**src/rtl/cam_capture_seq.sv**
```systemverilog
// cam_capture_seq: camera bring-up, per-frame DMA sequencing, timeout supervision and fps status
module cam_capture_seq #(
  parameter int CLK_FREQ_HZ  = 100000000,
  parameter int RST_HOLD_CYC = 1024,
  parameter int TIMEOUT_CYC  = 16777216,
  parameter int FRAME_CNT_W  = 16
) (
  input  logic                   clk,
  input  logic                   resetn,
  input  logic                   cfg_enable,
  input  logic                   cfg_continuous,
  input  logic                   cfg_trigger,
  input  logic                   dma_init_done,
  input  logic                   frame_start,
  input  logic                   dma_done,
  output logic                   mipi_rstn,
  output logic                   dma_start,
  output logic                   dma_abort,
  output logic                   capture_active,
  output logic                   timeout_err,
  output logic [2:0]             state,
  output logic [FRAME_CNT_W-1:0] frame_count,
  output logic [31:0]            frames_per_second
);
  localparam int HW = $clog2(RST_HOLD_CYC + 1);
  localparam int TW = $clog2(TIMEOUT_CYC + 1);
  localparam int WW = $clog2(CLK_FREQ_HZ + 1);
  typedef enum logic [2:0] {
    OFF = 3'd0, RST_HOLD = 3'd1, WAIT_INIT = 3'd2, IDLE = 3'd3,
    ARM = 3'd4, CAPTURE = 3'd5, ERROR = 3'd6
  } st_t;
  st_t cur, nxt;
  logic [HW-1:0] hold_cnt;
  logic [TW-1:0] to_cnt;
  logic [WW-1:0] win_cnt;
  logic [31:0] ev_cnt;
  logic trig_q, trig_ev, expired;
  logic mipi_d, start_d, abort_d, act_d, terr_d;
  assign trig_ev = cfg_trigger & ~trig_q;
  assign expired = to_cnt == '0;
  assign state = cur;
  // state register
  always_ff @(posedge clk or negedge resetn)
    if (!resetn) cur <= OFF;
    else cur <= nxt;
  // next state; a dropped enable wins over everything, completion wins over expiry
  always_comb begin
    nxt = cur;
    if (!cfg_enable) nxt = OFF;
    else
      case (cur)
        OFF:       nxt = RST_HOLD;
        RST_HOLD:  nxt = hold_cnt == '0 ? WAIT_INIT : RST_HOLD;
        WAIT_INIT: nxt = dma_init_done ? IDLE : WAIT_INIT;
        IDLE:      nxt = (trig_ev | cfg_continuous) ? ARM : IDLE;
        ARM:       nxt = frame_start ? CAPTURE : expired ? ERROR : ARM;
        CAPTURE:   nxt = dma_done ? (cfg_continuous ? ARM : IDLE) : expired ? ERROR : CAPTURE;
        ERROR:     nxt = ERROR;
        default:   nxt = OFF;
      endcase
  end
  // next values of the registered outputs
  always_comb begin
    mipi_d  = cur inside {WAIT_INIT, IDLE, ARM, CAPTURE};
    start_d = cur == ARM && nxt == CAPTURE;
    abort_d = cur == CAPTURE && (nxt == OFF || nxt == ERROR);
    act_d   = nxt == ARM || nxt == CAPTURE;
    terr_d  = nxt == ERROR ? 1'b1 : nxt == OFF ? 1'b0 : timeout_err;
  end
  // output registers
  always_ff @(posedge clk or negedge resetn)
    if (!resetn) begin
      mipi_rstn      <= 1'b0;
      dma_start      <= 1'b0;
      dma_abort      <= 1'b0;
      capture_active <= 1'b0;
      timeout_err    <= 1'b0;
    end else begin
      mipi_rstn      <= mipi_d;
      dma_start      <= start_d;
      dma_abort      <= abort_d;
      capture_active <= act_d;
      timeout_err    <= terr_d;
    end
  // MIPI reset hold countdown and trigger edge register
  always_ff @(posedge clk or negedge resetn)
    if (!resetn) begin
      hold_cnt <= '0;
      trig_q   <= 1'b0;
    end else begin
      trig_q <= cfg_trigger;
      if (cur == OFF && nxt == RST_HOLD) hold_cnt <= HW'(RST_HOLD_CYC - 1);
      else if (cur == RST_HOLD && hold_cnt != '0) hold_cnt <= hold_cnt - 1'b1;
    end
  // capture timeout: reloaded on every entry to ARM or CAPTURE
  always_ff @(posedge clk or negedge resetn)
    if (!resetn) to_cnt <= '0;
    else if ((nxt == ARM || nxt == CAPTURE) && nxt != cur) to_cnt <= TW'(TIMEOUT_CYC - 1);
    else if ((cur == ARM || cur == CAPTURE) && !expired) to_cnt <= to_cnt - 1'b1;
  // completed-frame counter, wraps naturally
  always_ff @(posedge clk or negedge resetn)
    if (!resetn) frame_count <= '0;
    else if (cur == CAPTURE && dma_done && cfg_enable) frame_count <= frame_count + 1'b1;
  // free-running fps window, independent of enable
  always_ff @(posedge clk or negedge resetn)
    if (!resetn) begin
      win_cnt           <= '0;
      ev_cnt            <= '0;
      frames_per_second <= '0;
    end else if (win_cnt == WW'(CLK_FREQ_HZ - 1)) begin
      win_cnt           <= '0;
      ev_cnt            <= '0;
      frames_per_second <= ev_cnt + 32'(dma_done);
    end else begin
      win_cnt <= win_cnt + 1'b1;
      if (dma_done) ev_cnt <= ev_cnt + 1'b1;
    end
endmodule

```
**config.mk**
```make
export PLATFORM = ihp-sg13g2
export DESIGN_NAME = cam_capture_seq
export DESIGN_NICKNAME = d
export VERILOG_FILES = /design/src/rtl/cam_capture_seq.sv
export SDC_FILE = /design/constraint.sdc
export NUM_CORES = 1
export LEC_CHECK = 0
export BUFFER_PORTS_ARGS = -buffer_cell sg13g2_buf_4
export CORE_ASPECT_RATIO = 0.6
export CORE_MARGIN = 22
export CORE_UTILIZATION = 25
export DETAILED_ROUTE_END_ITERATION = 8
export GPL_ROUTABILITY_DRIVEN = 0
export GPL_TIMING_DRIVEN = 0
export PLACE_DENSITY = 0.44
export SETUP_SLACK_MARGIN = 0.15
export SLEW_MARGIN = 10
export SYNTH_ARGS = -nofsm -noshare
export SYNTH_HDL_FRONTEND = slang
export SYNTH_SLANG_ARGS = --single-unit
```
**constraint.sdc**
```tcl
create_clock -name clk -period 5.1 [get_ports clk]
set_clock_uncertainty 0.1 [all_clocks]
set_input_delay 1.53 -clock clk [delete_from_list [all_inputs] [get_ports clk]]
set_output_delay 1.53 -clock clk [all_outputs]
set_load 0.1 [all_outputs]
```
==> results by group, run 1 <==
Outcome
  – Status: finished, violations left
  – Failing checks: max-fanout violations

Timing
  – Final setup fails: 0
  – Count of pins over their slew limit: 0
  – Max Fclk: 317 MHz
  – Period utilization: 61.9%
  – Least-Margin Pin Slew: 339 ps
  – Max-fanout violation count: 1
  – Unrepaired setup endpoints after global routing: no
  – Post-route setup slack: 1940 ps
  – Post-route minimum period: 3160 ps
  – Setup TNS: 0 ps
  – Final Hold Fails: 0
  – Slew HR: 86.5%

Drt
  – Routed Antenna Nets: 0
  – Drt initial violations: 152
  – Vias: 4966
  – DR DRC count: 0
  – DR vias/cell: 5.93
  – WL final: 24.4 mm
  – Post-DR wirelength/cell: 29.1 um
  – DR pass1 iterations: 4

Yosys
  – Cell Area, Synth: 12700 um2
  – Most common cell in the synthesized netlist: dfrbpq_1
  – Fraction of the mapped netlist area in simple logic gates: 22.9%
  – Flops & latches, synth: 152
  – Xor-xnor portion of the synthesized cell area: 10.2%
  – Ys Warns: 1
  – Seq/Total Area, Yosys: 58.7%
  – Post-Syn Instances: 673
  – Syn_nets: 681
  – Avg Inst Size Synth: 18.8 um2
  – Post-synthesis compound-gate area fraction: 4.36%
  – Mux cell area share after synthesis: 0.143%
  – Leading area contributor after synthesis: dfrbpq_1
  – Post-synth top area share: 58.7%
  – Yosys cell types: 35
  – Synth top area cells: dfrbpq_1 (59%), xnor2_1 (6.8%), nor2_1 (5.7%), xor2_1 (3.4%), nand2_1 (3.3%)
  – Most frequent cells after synthesis: dfrbpq_1 (152), nor2_1 (100), xnor2_1 (59)
  – Top FF cell, synth: dfrbpq_1
  – Main combinational cell family by area after synthesis: simple AND/OR/NAND/NOR gates

CTS
  – # clock sinks: 152
  – CTS tree: built
  – Later-pin clock latency in the skew report: 290 ps
  – Clock buffer depth: 3
  – CTS resizes: 0
  – # H-tree levels: 5
  – Hold buffer count at cts: 0
  – # Post-CTS Setup Buffers: 0
  – Root Driver: buf_16
  – TritonCTS Buffers: 49
  – CTS clock-pin slew for the worst setup and hold paths: 20 ps

Final layout
  – Area of the multi-input gates: 4760 um2
  – Nets: 840
  – Final instance area: 16200 um2
  – Fraction of layout cells with a size suffix above 1: 17.7%
  – Register area: 7450 um2
  – Fillers: 3163
  – Fin util: 32.7%
  – Antenna diodes: 0
  – Area Growth Syn to Fin: 27.5%

Power and ir drop
  – VDD IR max: 3.77 mV
  – Pleak: 2190 nW
  – Sequential Power Share: 44.8%
  – Combinational fraction of design power: 2.5%
  – Net Sw Power: 0.566 mW
  – Sw Share: 15.8%
  – Internal: 3.02 mW
  – Clk network pwr share: 52.7%
  – Design Power: 3.59 mW
  – Pwr dens: 222 nW/um2

Place
  – Dpl ws: 1640 ps
  – Cell Area, Placed: 13900 um2
  – DP HPWL: 18.4 mm
  – I/O Buffers: 61

Floorplan
  – Die Span X: 335 um
  – Die area: 73100 um2
  – Core Box Area: 49400 um2
  – IO Count: 64
  – Row cnt: 45
  – Initial Util: 25.7%
  – Tap Count: 0
  – Die Y-Extent: 218 um

GRT
  – Largest net degree at the start of global routing: 17
  – Initial antenna violation count: 0
  – Vias in the first global route: 5589
  – Gr usage total: 4.56%
  – First-pass GRT wire length: 38.3 mm
  – Gr ovfl total: 0

Worst setup path
  – R2r startpoint: state[1]
  – Slowest stage delay, CP: 270 ps
  – Worst Setup Path Type: input pin to flip-flop
  – CP arrival: 3220 ps
  – CP Max Fanout: 8
  – Critical Path RT: 5160 ps
  – Crit end category: flip-flop
  – Startpoint type of the worst setup path: input pin
  – Cells along the critical path: buf_8 -> buf_1 -> and4_2 -> nand3_1 -> or2_1 -> buf_4 -> buf_4 -> buf_1 -> nor4_1 -> xnor2_1 -> a21oi_1
  – Worst Setup SP: dma_done
  – Slowest CP cell: and4_2

Hold path
  – Startpoint of the worst hold path: frame_count[15]
  – Hold Path Class: flip-flop to flip-flop

Job
  – # Max-Cap Violations: 0
[power groups by stage]
stage / sequential, mW / combinational (mW) / clock [mW]
final: 1.61 / 0.0882 / 1.89
after global routing: 1.61 / 0.100 / 1.97
after CTS: 1.61 / 0.0899 / 1.91
after detailed placement: 1.62 / 0.0886 / 0
after global placement: 1.62 / 0.0827 / 0
after floorplan: 1.62 / 0.0480 / 0
[path summary, 6_finish.rpt]
kind                                              end  slack, ps  depth (start not counted)
worst max-delay path            frames_per_second[25]       1940                         11
min in group asynchronous                 timeout_err       1680                          3
worst max register to register             to_cnt[18]       3100                         12
worst min register to register        frame_count[15]        180                          1
max in group asynchronous                  ev_cnt[28]       2370                          6
worst min-delay path                  frame_count[15]        180                          1
[layer usage]
layer   wire, um  share of wire (%)  global-route usage (%)
Metal5         0                  0                       0
Metal4        33               0.14                       0
Metal3     13100                 54                    9.00
Metal2     11200                 46                    9.22
[registers in the layout, summed over array words and instances, names as in the netlist]
signal / cells
frames_per_second: 32
dma_abort: 1
frame_count: 16
hold_cnt: 11
trig_q: 1
capture_active: 1
win_cnt: 27
ev_cnt: 32
dma_start: 1
mipi_rstn: 1
state: 3
to_cnt: 25
timeout_err: 1
[stage by stage]
step | cells | hold WS, ps
floorplan | 673 | 159
global placement | 734 | 172
detailed placement | 781 | 172
CTS | 838 | 178
global route | 838 | 186
finish | 838 | 177
[final cells by class]
type                       instances  share of cell area (%)
inverter                          18                   0.606
timing repair buffer             108                    7.58
clock buffer                      49                    13.7
multi-input combinational        469                    29.5
clock inverter                     8                   0.269
buffer                            34                    2.30
sequential                       152                    46.0
[cell usage in the layout (no fill, tap or decap), types with 26 or more instances in the layout]
master    netlist  routed
a21oi_1        35      35
buf_1          13      60
buf_16          0      49
buf_4           8      69
dfrbpq_1      152     152
inv_1          18      26
nand2_1        58      58
nand3_1        45      45
nor2_1        100     100
xnor2_1        59      59
xor2_1         30      30
[worst max-delay path, delay by kind of cell]
kind / cells / cell delay [ps]
AOI/OAI and AO/OA: 1 / 90
and+or+nand+nor: 4 / 810
xor gates and xnor gates: 1 / 170
buffers and inverters: 5 / 600
[cells by family after synthesis]
kind of cell,Yosys count
and+or+nand+nor,321
DFF,152
xor gates and xnor gates,89
AOI/OAI and AO/OA,58
buffers and inverters,52
muxes,1
No activity file was read; power rests on OpenSTA's default activity.
==> run 2: changes to the inputs <==
Settings changed: ABC_AREA set to 1, PLACE_DENSITY 0.44 to 0.43.
Clock period 5.1 ns to 2.96 ns, I/O delays scaled along.
==> run 2 against run 1 <==
Compared with the run above:
- the run still ends with max-fanout violations unresolved
- combinational power grew 120%
- register-to-register slack lost 2600 ps
- count of clock-buffer cells in the layout is the same
- sequential power grew 73%
- critical path depth shrank 1
- synthesized cell count grew 19%
- setup slack lost 1500 ps
- utilization shrank 0.42 points
- critical path type unchanged
- critical endpoint is now frames_per_second[29]
==> results by group, run 2 <==
Place
  – DP Cell Count: 904 (+16%)
  – DP HPWL: 21.3 mm (+16%)
  – I/O Buffers: 62 (+1.6%)

Drt
  – DR vias/cell: 5.83 (-1.6%)
  – DR pass1 iterations: 4 (unchanged)
  – Vias: 5617 (+13%)
  – WL Metal4: 128 um (+290%)
  – Drt initial violations: 125 (-18%)
  – Metal2 wire length: 11.9 mm (+5.9%)
  – Post-DR wirelength/cell: 28.4 um (-2.3%)
  – WL final: 27.4 mm (+12%)
  – DR DRC count: 0 (unchanged)
  – Metal3 WL: 15.4 mm (+17%)
  – Routed Antenna Nets: 0 (unchanged)

Final layout
  – Largest regs: ev_cnt: 32 flops, frames_per_second: 32 flops, win_cnt: 27 flops
  – Nets: 965 (+15%)
  – Fin util: 32.3% (-0.42 points)
  – Fraction of layout cells with a size suffix above 1: 13.6% (-4.1 points)
  – Area Growth Syn to Fin: 26.7%
  – Commonest non-fill, non-tap cell in the layout: dfrbpq_1
  – Antenna diodes: 0 (unchanged)
  – Non-Filler Instances: 963 (+15%)
  – Most frequent cells in the layout: dfrbpq_1 (152), nand2_1 (123), nor2_1 (113)

Worst setup path
  – Worst Setup Path Type: input pin to flip-flop
  – Critical Path RT: 3030 ps (-2130 ps)
  – Startpoint type of the worst setup path: input pin
  – CP Max Fanout: 8 (unchanged)
  – Crit end category: flip-flop
  – CP arrival: 2600 ps (-620 ps)

CTS
  – CTS tree: built
  – CTS clock-pin slew for the worst setup and hold paths: 20 ps (about the same)
  – Hold buffer count at cts: 0 (unchanged)
  – # H-tree levels: 5 (unchanged)
  – Root Driver: buf_16
  – Later-pin clock latency in the skew report: 290 ps (about the same)
  – CTS resizes: 0 (unchanged)
  – # clock sinks: 152 (unchanged)
  – TritonCTS Buffers: 49 (unchanged)
  – # Post-CTS Setup Buffers: 0 (unchanged)
  – Clock buffer depth: 3 (unchanged)

Floorplan
  – Core Box Area: 51200 um2 (+3.7%)
  – Die Span X: 339 um (+1.3%)
  – Initial Util: 25.5% (-0.15 points)
  – Tap Count: 0 (unchanged)
  – Die Y-Extent: 221 um (+1.2%)
  – IO Count: 64 (unchanged)
  – Die area: 75000 um2 (+2.6%)
  – Row cnt: 46 (+2.2%)

Timing
  – Count of pins over their slew limit: 0 (unchanged)
  – Period utilization: 85.5%
  – Slew HR: 78.9% (-7.6 points)
  – Least-Margin Pin Slew: 529 ps (+190 ps)
  – Unrepaired setup endpoints after global routing: no
  – Final setup fails: 0 (unchanged)
  – Max-fanout violation count: 1 (unchanged)
  – Max Fclk: 395 MHz
  – Final Hold Fails: 0 (unchanged)
  – Post-route minimum period: 2530 ps

Outcome
  – Status: finished, violations left
  – Failing checks: max-fanout violations

Yosys
  – Leading area contributor after synthesis: dfrbpq_1
  – Most frequent cells after synthesis: dfrbpq_1 (152), nand2_1 (123), nor2_1 (113)
  – Post-Syn Instances: 802 (+19%)
  – Ys Warns: 1 (unchanged)
  – Seq/Total Area, Yosys: 56.9% (-1.8 points)
  – Most common cell in the synthesized netlist: dfrbpq_1
  – Cell Area, Synth: 13100 um2 (+3.1%)
  – Top FF cell, synth: dfrbpq_1
  – Synth top area cells: dfrbpq_1 (57%), nand2_1 (6.8%), nor2_1 (6.3%), xnor2_1 (5.1%), inv_1 (4.3%)
  – Avg Inst Size Synth: 16.3 um2 (-13%)
  – Syn_nets: 810 (+19%)
  – Yosys cell types: 30 (-14%)
  – Post-synth top area share: 56.9% (-1.8 points)
  – Flops & latches, synth: 152 (unchanged)

Power and ir drop
  – Pleak: 2280 nW (+4.0%)
  – VDD IR max: 19.4 mV (+410%)
  – Pwr dens: 377 nW/um2 (+70%)

GRT
  – Largest net degree at the start of global routing: 17 (unchanged)
  – Vias in the first global route: 6165 (+10%)
  – Initial antenna violation count: 0 (unchanged)
  – First-pass GRT wire length: 41.9 mm (+9.4%)
  – Gr usage total: 4.96% (+0.40 points)
  – Gr ovfl total: 0 (unchanged)

Job
  – # Max-Cap Violations: 0 (unchanged)

Hold path
  – Hold Path Class: flip-flop to flip-flop
-- run 2: changes by cell type after synthesis, sizes merged, moves of 5 or more --
cell   delta
or2       -6
nand4     +8
nor3      +9
inv      +86
nand2    +67
xor2     -17
xnor2    -13
or4       -5
o21ai    +20
buf      -14
nand3    -10
or3       -5
nor2     +14
-- run 2: where the power goes --
group / internal, mW / switching (mW)
Sequential: 2.74 / 0.0348
Clock: 2.40 / 0.861
Combinational: 0.0675 / 0.129
-- run 2: worst paths after layout --
kind                              start               endpoint  slack, ps  depth (start not counted)
max                            dma_done  frames_per_second[29]        430                         10
min                        hold_cnt[10]           hold_cnt[10]        170                          2
min reg2reg                hold_cnt[10]           hold_cnt[10]        170                          2
min in group asynchronous        resetn                 trig_q        950                          2
max in group asynchronous        resetn        frame_count[11]        920                          5
max reg2reg                  win_cnt[0]             ev_cnt[30]        520                         12
-- run 2: final cells by class --
class / instances / area, um2
fillers: 3327 / 34700
flip-flops and latches: 152 / 7450
multi-input cells: 526 / 4900
clock buffers: 49 / 2220
repair buffers: 104 / 1220
inverters: 104 / 568
plain buffers: 20 / 165
clock inverters: 8 / 43.5
-- run 2: stage by stage --
stage / hold slack (ps) / setup TNS [ps] / worst slack, ps / power, mW / instance area (um2)
detailed placement: 169 / -226 / -134 / 3.00 / 14300
finish: 173 / 0 / 428 / 6.24 / 16600
floorplan: 154 / 0 / 520 / 2.91 / 13100
global route: 196 / 0 / 192 / 6.41 / 16600
global placement: 172 / -257 / -143 / 2.99 / 14000
CTS: 176 / 0 / 188 / 6.29 / 16500
-- run 2: logic make-up (layout without fill, tap and decap cells) --
family / Yosys count / after routing / share of synthesized area, %
and+or+nand+nor: 389 / 389 / 25.1
muxes: 5 / 5 / 0.694
buffers and inverters: 124 / 285 / 5.61
AOI/OAI and AO/OA: 73 / 73 / 5.15
DFF: 152 / 152 / 56.9
xor gates and xnor gates: 59 / 59 / 6.55
-- run 2: per-layer routing --
metal / global-route usage [%] / part of all wire, %
Metal5: 0 / 0
Metal4: 0 / 0.47
Metal3: 10.1 / 56
Metal2: 9.57 / 43
-- run 2: critical path, cell delays in order --
cell and delay, ps:
buf_1 210, inv_1 210, nor2_1 170, nand3_1 150
nor2_1 160, nand2_1 190, inv_1 160, nand3b_1 160
xnor2_1 150, mux2_1 130
==> run 3: changes to the inputs <==
Settings changed: CORE_UTILIZATION 25 to 40, PLACE_DENSITY 0.43 to 0.62.
==> run 3 against run 2 <==
Compared with the run above:
- the run still ends with max-fanout violations unresolved
- via count shrank 1.5%
- register-to-register slack improved by 40 ps
- wire length down 11%
- sequential share of layout area grew 2.0 points
- fmax is 3.1% higher
==> results by group, run 3 (synthesized netlist as in run 2, its figures left out) <==
Timing
  – Least-Margin Pin Slew: 478 ps (-50.7 ps)
  – Final Hold Fails: 0 (unchanged)
  – Count of pins over their slew limit: 0 (unchanged)
  – Hold slack: 175 ps (+1.96 ps)
  – Unrepaired setup endpoints after global routing: no
  – Slew HR: 80.9% (+2.0 points)
  – Max-fanout violation count: 1 (unchanged)
  – Post-route minimum period: 2450 ps (-77.2 ps)
  – Max Fclk: 407 MHz (+3.1%)
  – Period utilization: 82.9% (-2.6 points)
  – Final setup fails: 0 (unchanged)

GRT
  – Largest net degree at the start of global routing: 17 (unchanged)
  – First-pass GRT wire length: 38.7 mm (-7.7%)
  – Vias in the first global route: 6186 (+0.34%)
  – Gr usage total: 6.55% (+1.6 points)
  – Initial antenna violation count: 0 (unchanged)
  – Gr ovfl total: 0 (unchanged)

Final layout
  – Most frequent cells in the layout: dfrbpq_1 (152), nand2_1 (123), nor2_1 (113)
  – Non-Filler Instances: 967 (+0.42%)
  – Fraction of layout cells with a size suffix above 1: 13.5% (-0.056 points)
  – Commonest non-fill, non-tap cell in the layout: dfrbpq_1
  – Nets: 969 (+0.41%)
  – Fillers: 1782 (-46%)
  – Largest regs: ev_cnt: 32 flops, frames_per_second: 32 flops, win_cnt: 27 flops
  – Final instance area: 15900 um2 (-4.2%)
  – Area Growth Syn to Fin: 21.4%
  – Antenna diodes: 0 (unchanged)

Drt
  – DR DRC count: 0 (unchanged)
  – DR vias/cell: 5.72 (-1.9%)
  – Routed Antenna Nets: 0 (unchanged)
  – Drt initial violations: 159 (+27%)
  – DR pass1 iterations: 4 (unchanged)
  – Post-DR wirelength/cell: 25.3 um (-11%)
  – Vias: 5535 (-1.5%)
  – WL final: 24.5 mm (-11%)

Floorplan
  – Initial Util: 41.2% (+16 points)
  – Die area: 51100 um2 (-32%)
  – IO Count: 64 (unchanged)
  – Die Y-Extent: 184 um (-17%)
  – Tap Count: 0 (unchanged)
  – Row cnt: 36 (-22%)
  – Die Span X: 277 um (-18%)
  – Core Box Area: 31700 um2 (-38%)

CTS
  – Clock buffer depth: 3 (unchanged)
  – Hold buffer count at cts: 0 (unchanged)
  – # clock sinks: 152 (unchanged)
  – TritonCTS Buffers: 49 (unchanged)
  – Later-pin clock latency in the skew report: 380 ps (+90 ps)
  – Root Driver: buf_8
  – # H-tree levels: 5 (unchanged)
  – CTS tree: built
  – CTS clock-pin slew for the worst setup and hold paths: 20 ps (about the same)

Power and ir drop
  – Pleak: 1100 nW (-52%)
  – VDD IR max: 5.22 mV (-73%)
  – Pwr dens: 333 nW/um2 (-12%)
  – Design Power: 5.28 mW (-15%)

Place
  – DP HPWL: 19.1 mm (-11%)
  – DP Cell Count: 908 (+0.44%)
  – Cell Area, Placed: 14300 um2 (+0.20%)
  – I/O Buffers: 62 (unchanged)

Worst setup path
  – CP Max Fanout: 8 (unchanged)
  – CP arrival: 2600 ps (about the same)
  – Worst Setup Path Type: input pin to flip-flop
  – Critical Path RT: 3110 ps (+80 ps)
  – Startpoint type of the worst setup path: input pin
  – Crit end category: flip-flop

Job
  – # Max-Cap Violations: 0 (unchanged)

Outcome
  – Failing checks: max-fanout violations
  – Status: finished, violations left

Hold path
  – Hold Path Class: flip-flop to flip-flop
==> run 3: cell count changes in the layout (fill, tap and decap cells not counted) <==
cell    delta
buf_1      +4
buf_16    -33
buf_8     +33
==> run 3: path summary, 6_finish.rpt <==
kind,from,end,slack [ps],depth (start not counted)
hold reg to reg,to_cnt[24],to_cnt[24],170,2
setup reg to reg,win_cnt[0],ev_cnt[30],560,12
hold / removal,to_cnt[24],to_cnt[24],170,2
min in group asynchronous,resetn,win_cnt[23],980,3
max in group asynchronous,resetn,hold_cnt[1],1160,5
setup / recovery,dma_done,frame_count[11],510,13
==> run 3: layout make-up <==
class                           instances  area, um2  share of cell area, %
Buffer                                 20        165                   1.04
Clock inverter                          8       43.5                  0.274
Inverter                              104        568                   3.58
Timing Repair Buffer                  108       1250                   7.88
Clock buffer                           49       1500                   9.48
Sequential cell                       152       7450                   46.9
Multi-Input combinational cell        526       4900                   30.8
==> run 3: critical path: stages <==
cell     delay, ps
buf_1          210
inv_1          210
nor3_2         140
buf_8          110
inv_1           40
nor2_1         140
inv_1           70
nor3_1         140
nand2_1        140
nor2_1         160
and3_1         190
nand2_1         70
xnor2_1         90
==> run 3: repair_timing <==
item / CTS / global route
resized for setup: 0 / 0
setup buffers: 0 / 2
endpoints found under the hold margin: 0 / 0
endpoints found under the setup margin: 0 / 1
==> run 3: layer usage <==
| metal | vias up | wire, um | global-route usage [%] |
|---|---|---|---|
| Metal2 | 2475 | 10900 | 12.9 |
| Metal1 | 3030 | - | - |
| Metal4 | 3 | 183 | 0 |
| Metal3 | 27 | 13400 | 13.2 |
| Metal5 | - | 8 | 0 |
==> run 3: power breakdown <==
part           switching (mW)  internal [mW]
registers              0.0346           2.74
logic                   0.129         0.0682
clock network           0.697           1.61
==> run 3: stage by stage <==
stage / utilization (%) / worst slack, ps / TNS, ps
CTS: 49.9 / 359 / 0
floorplan: - / 520 / 0
global route: 50.0 / 291 / 0
detailed placement: 45.0 / -26.2 / -26.2
finish: 50.0 / 505 / 0
global placement: 44.0 / 9.02 / 0
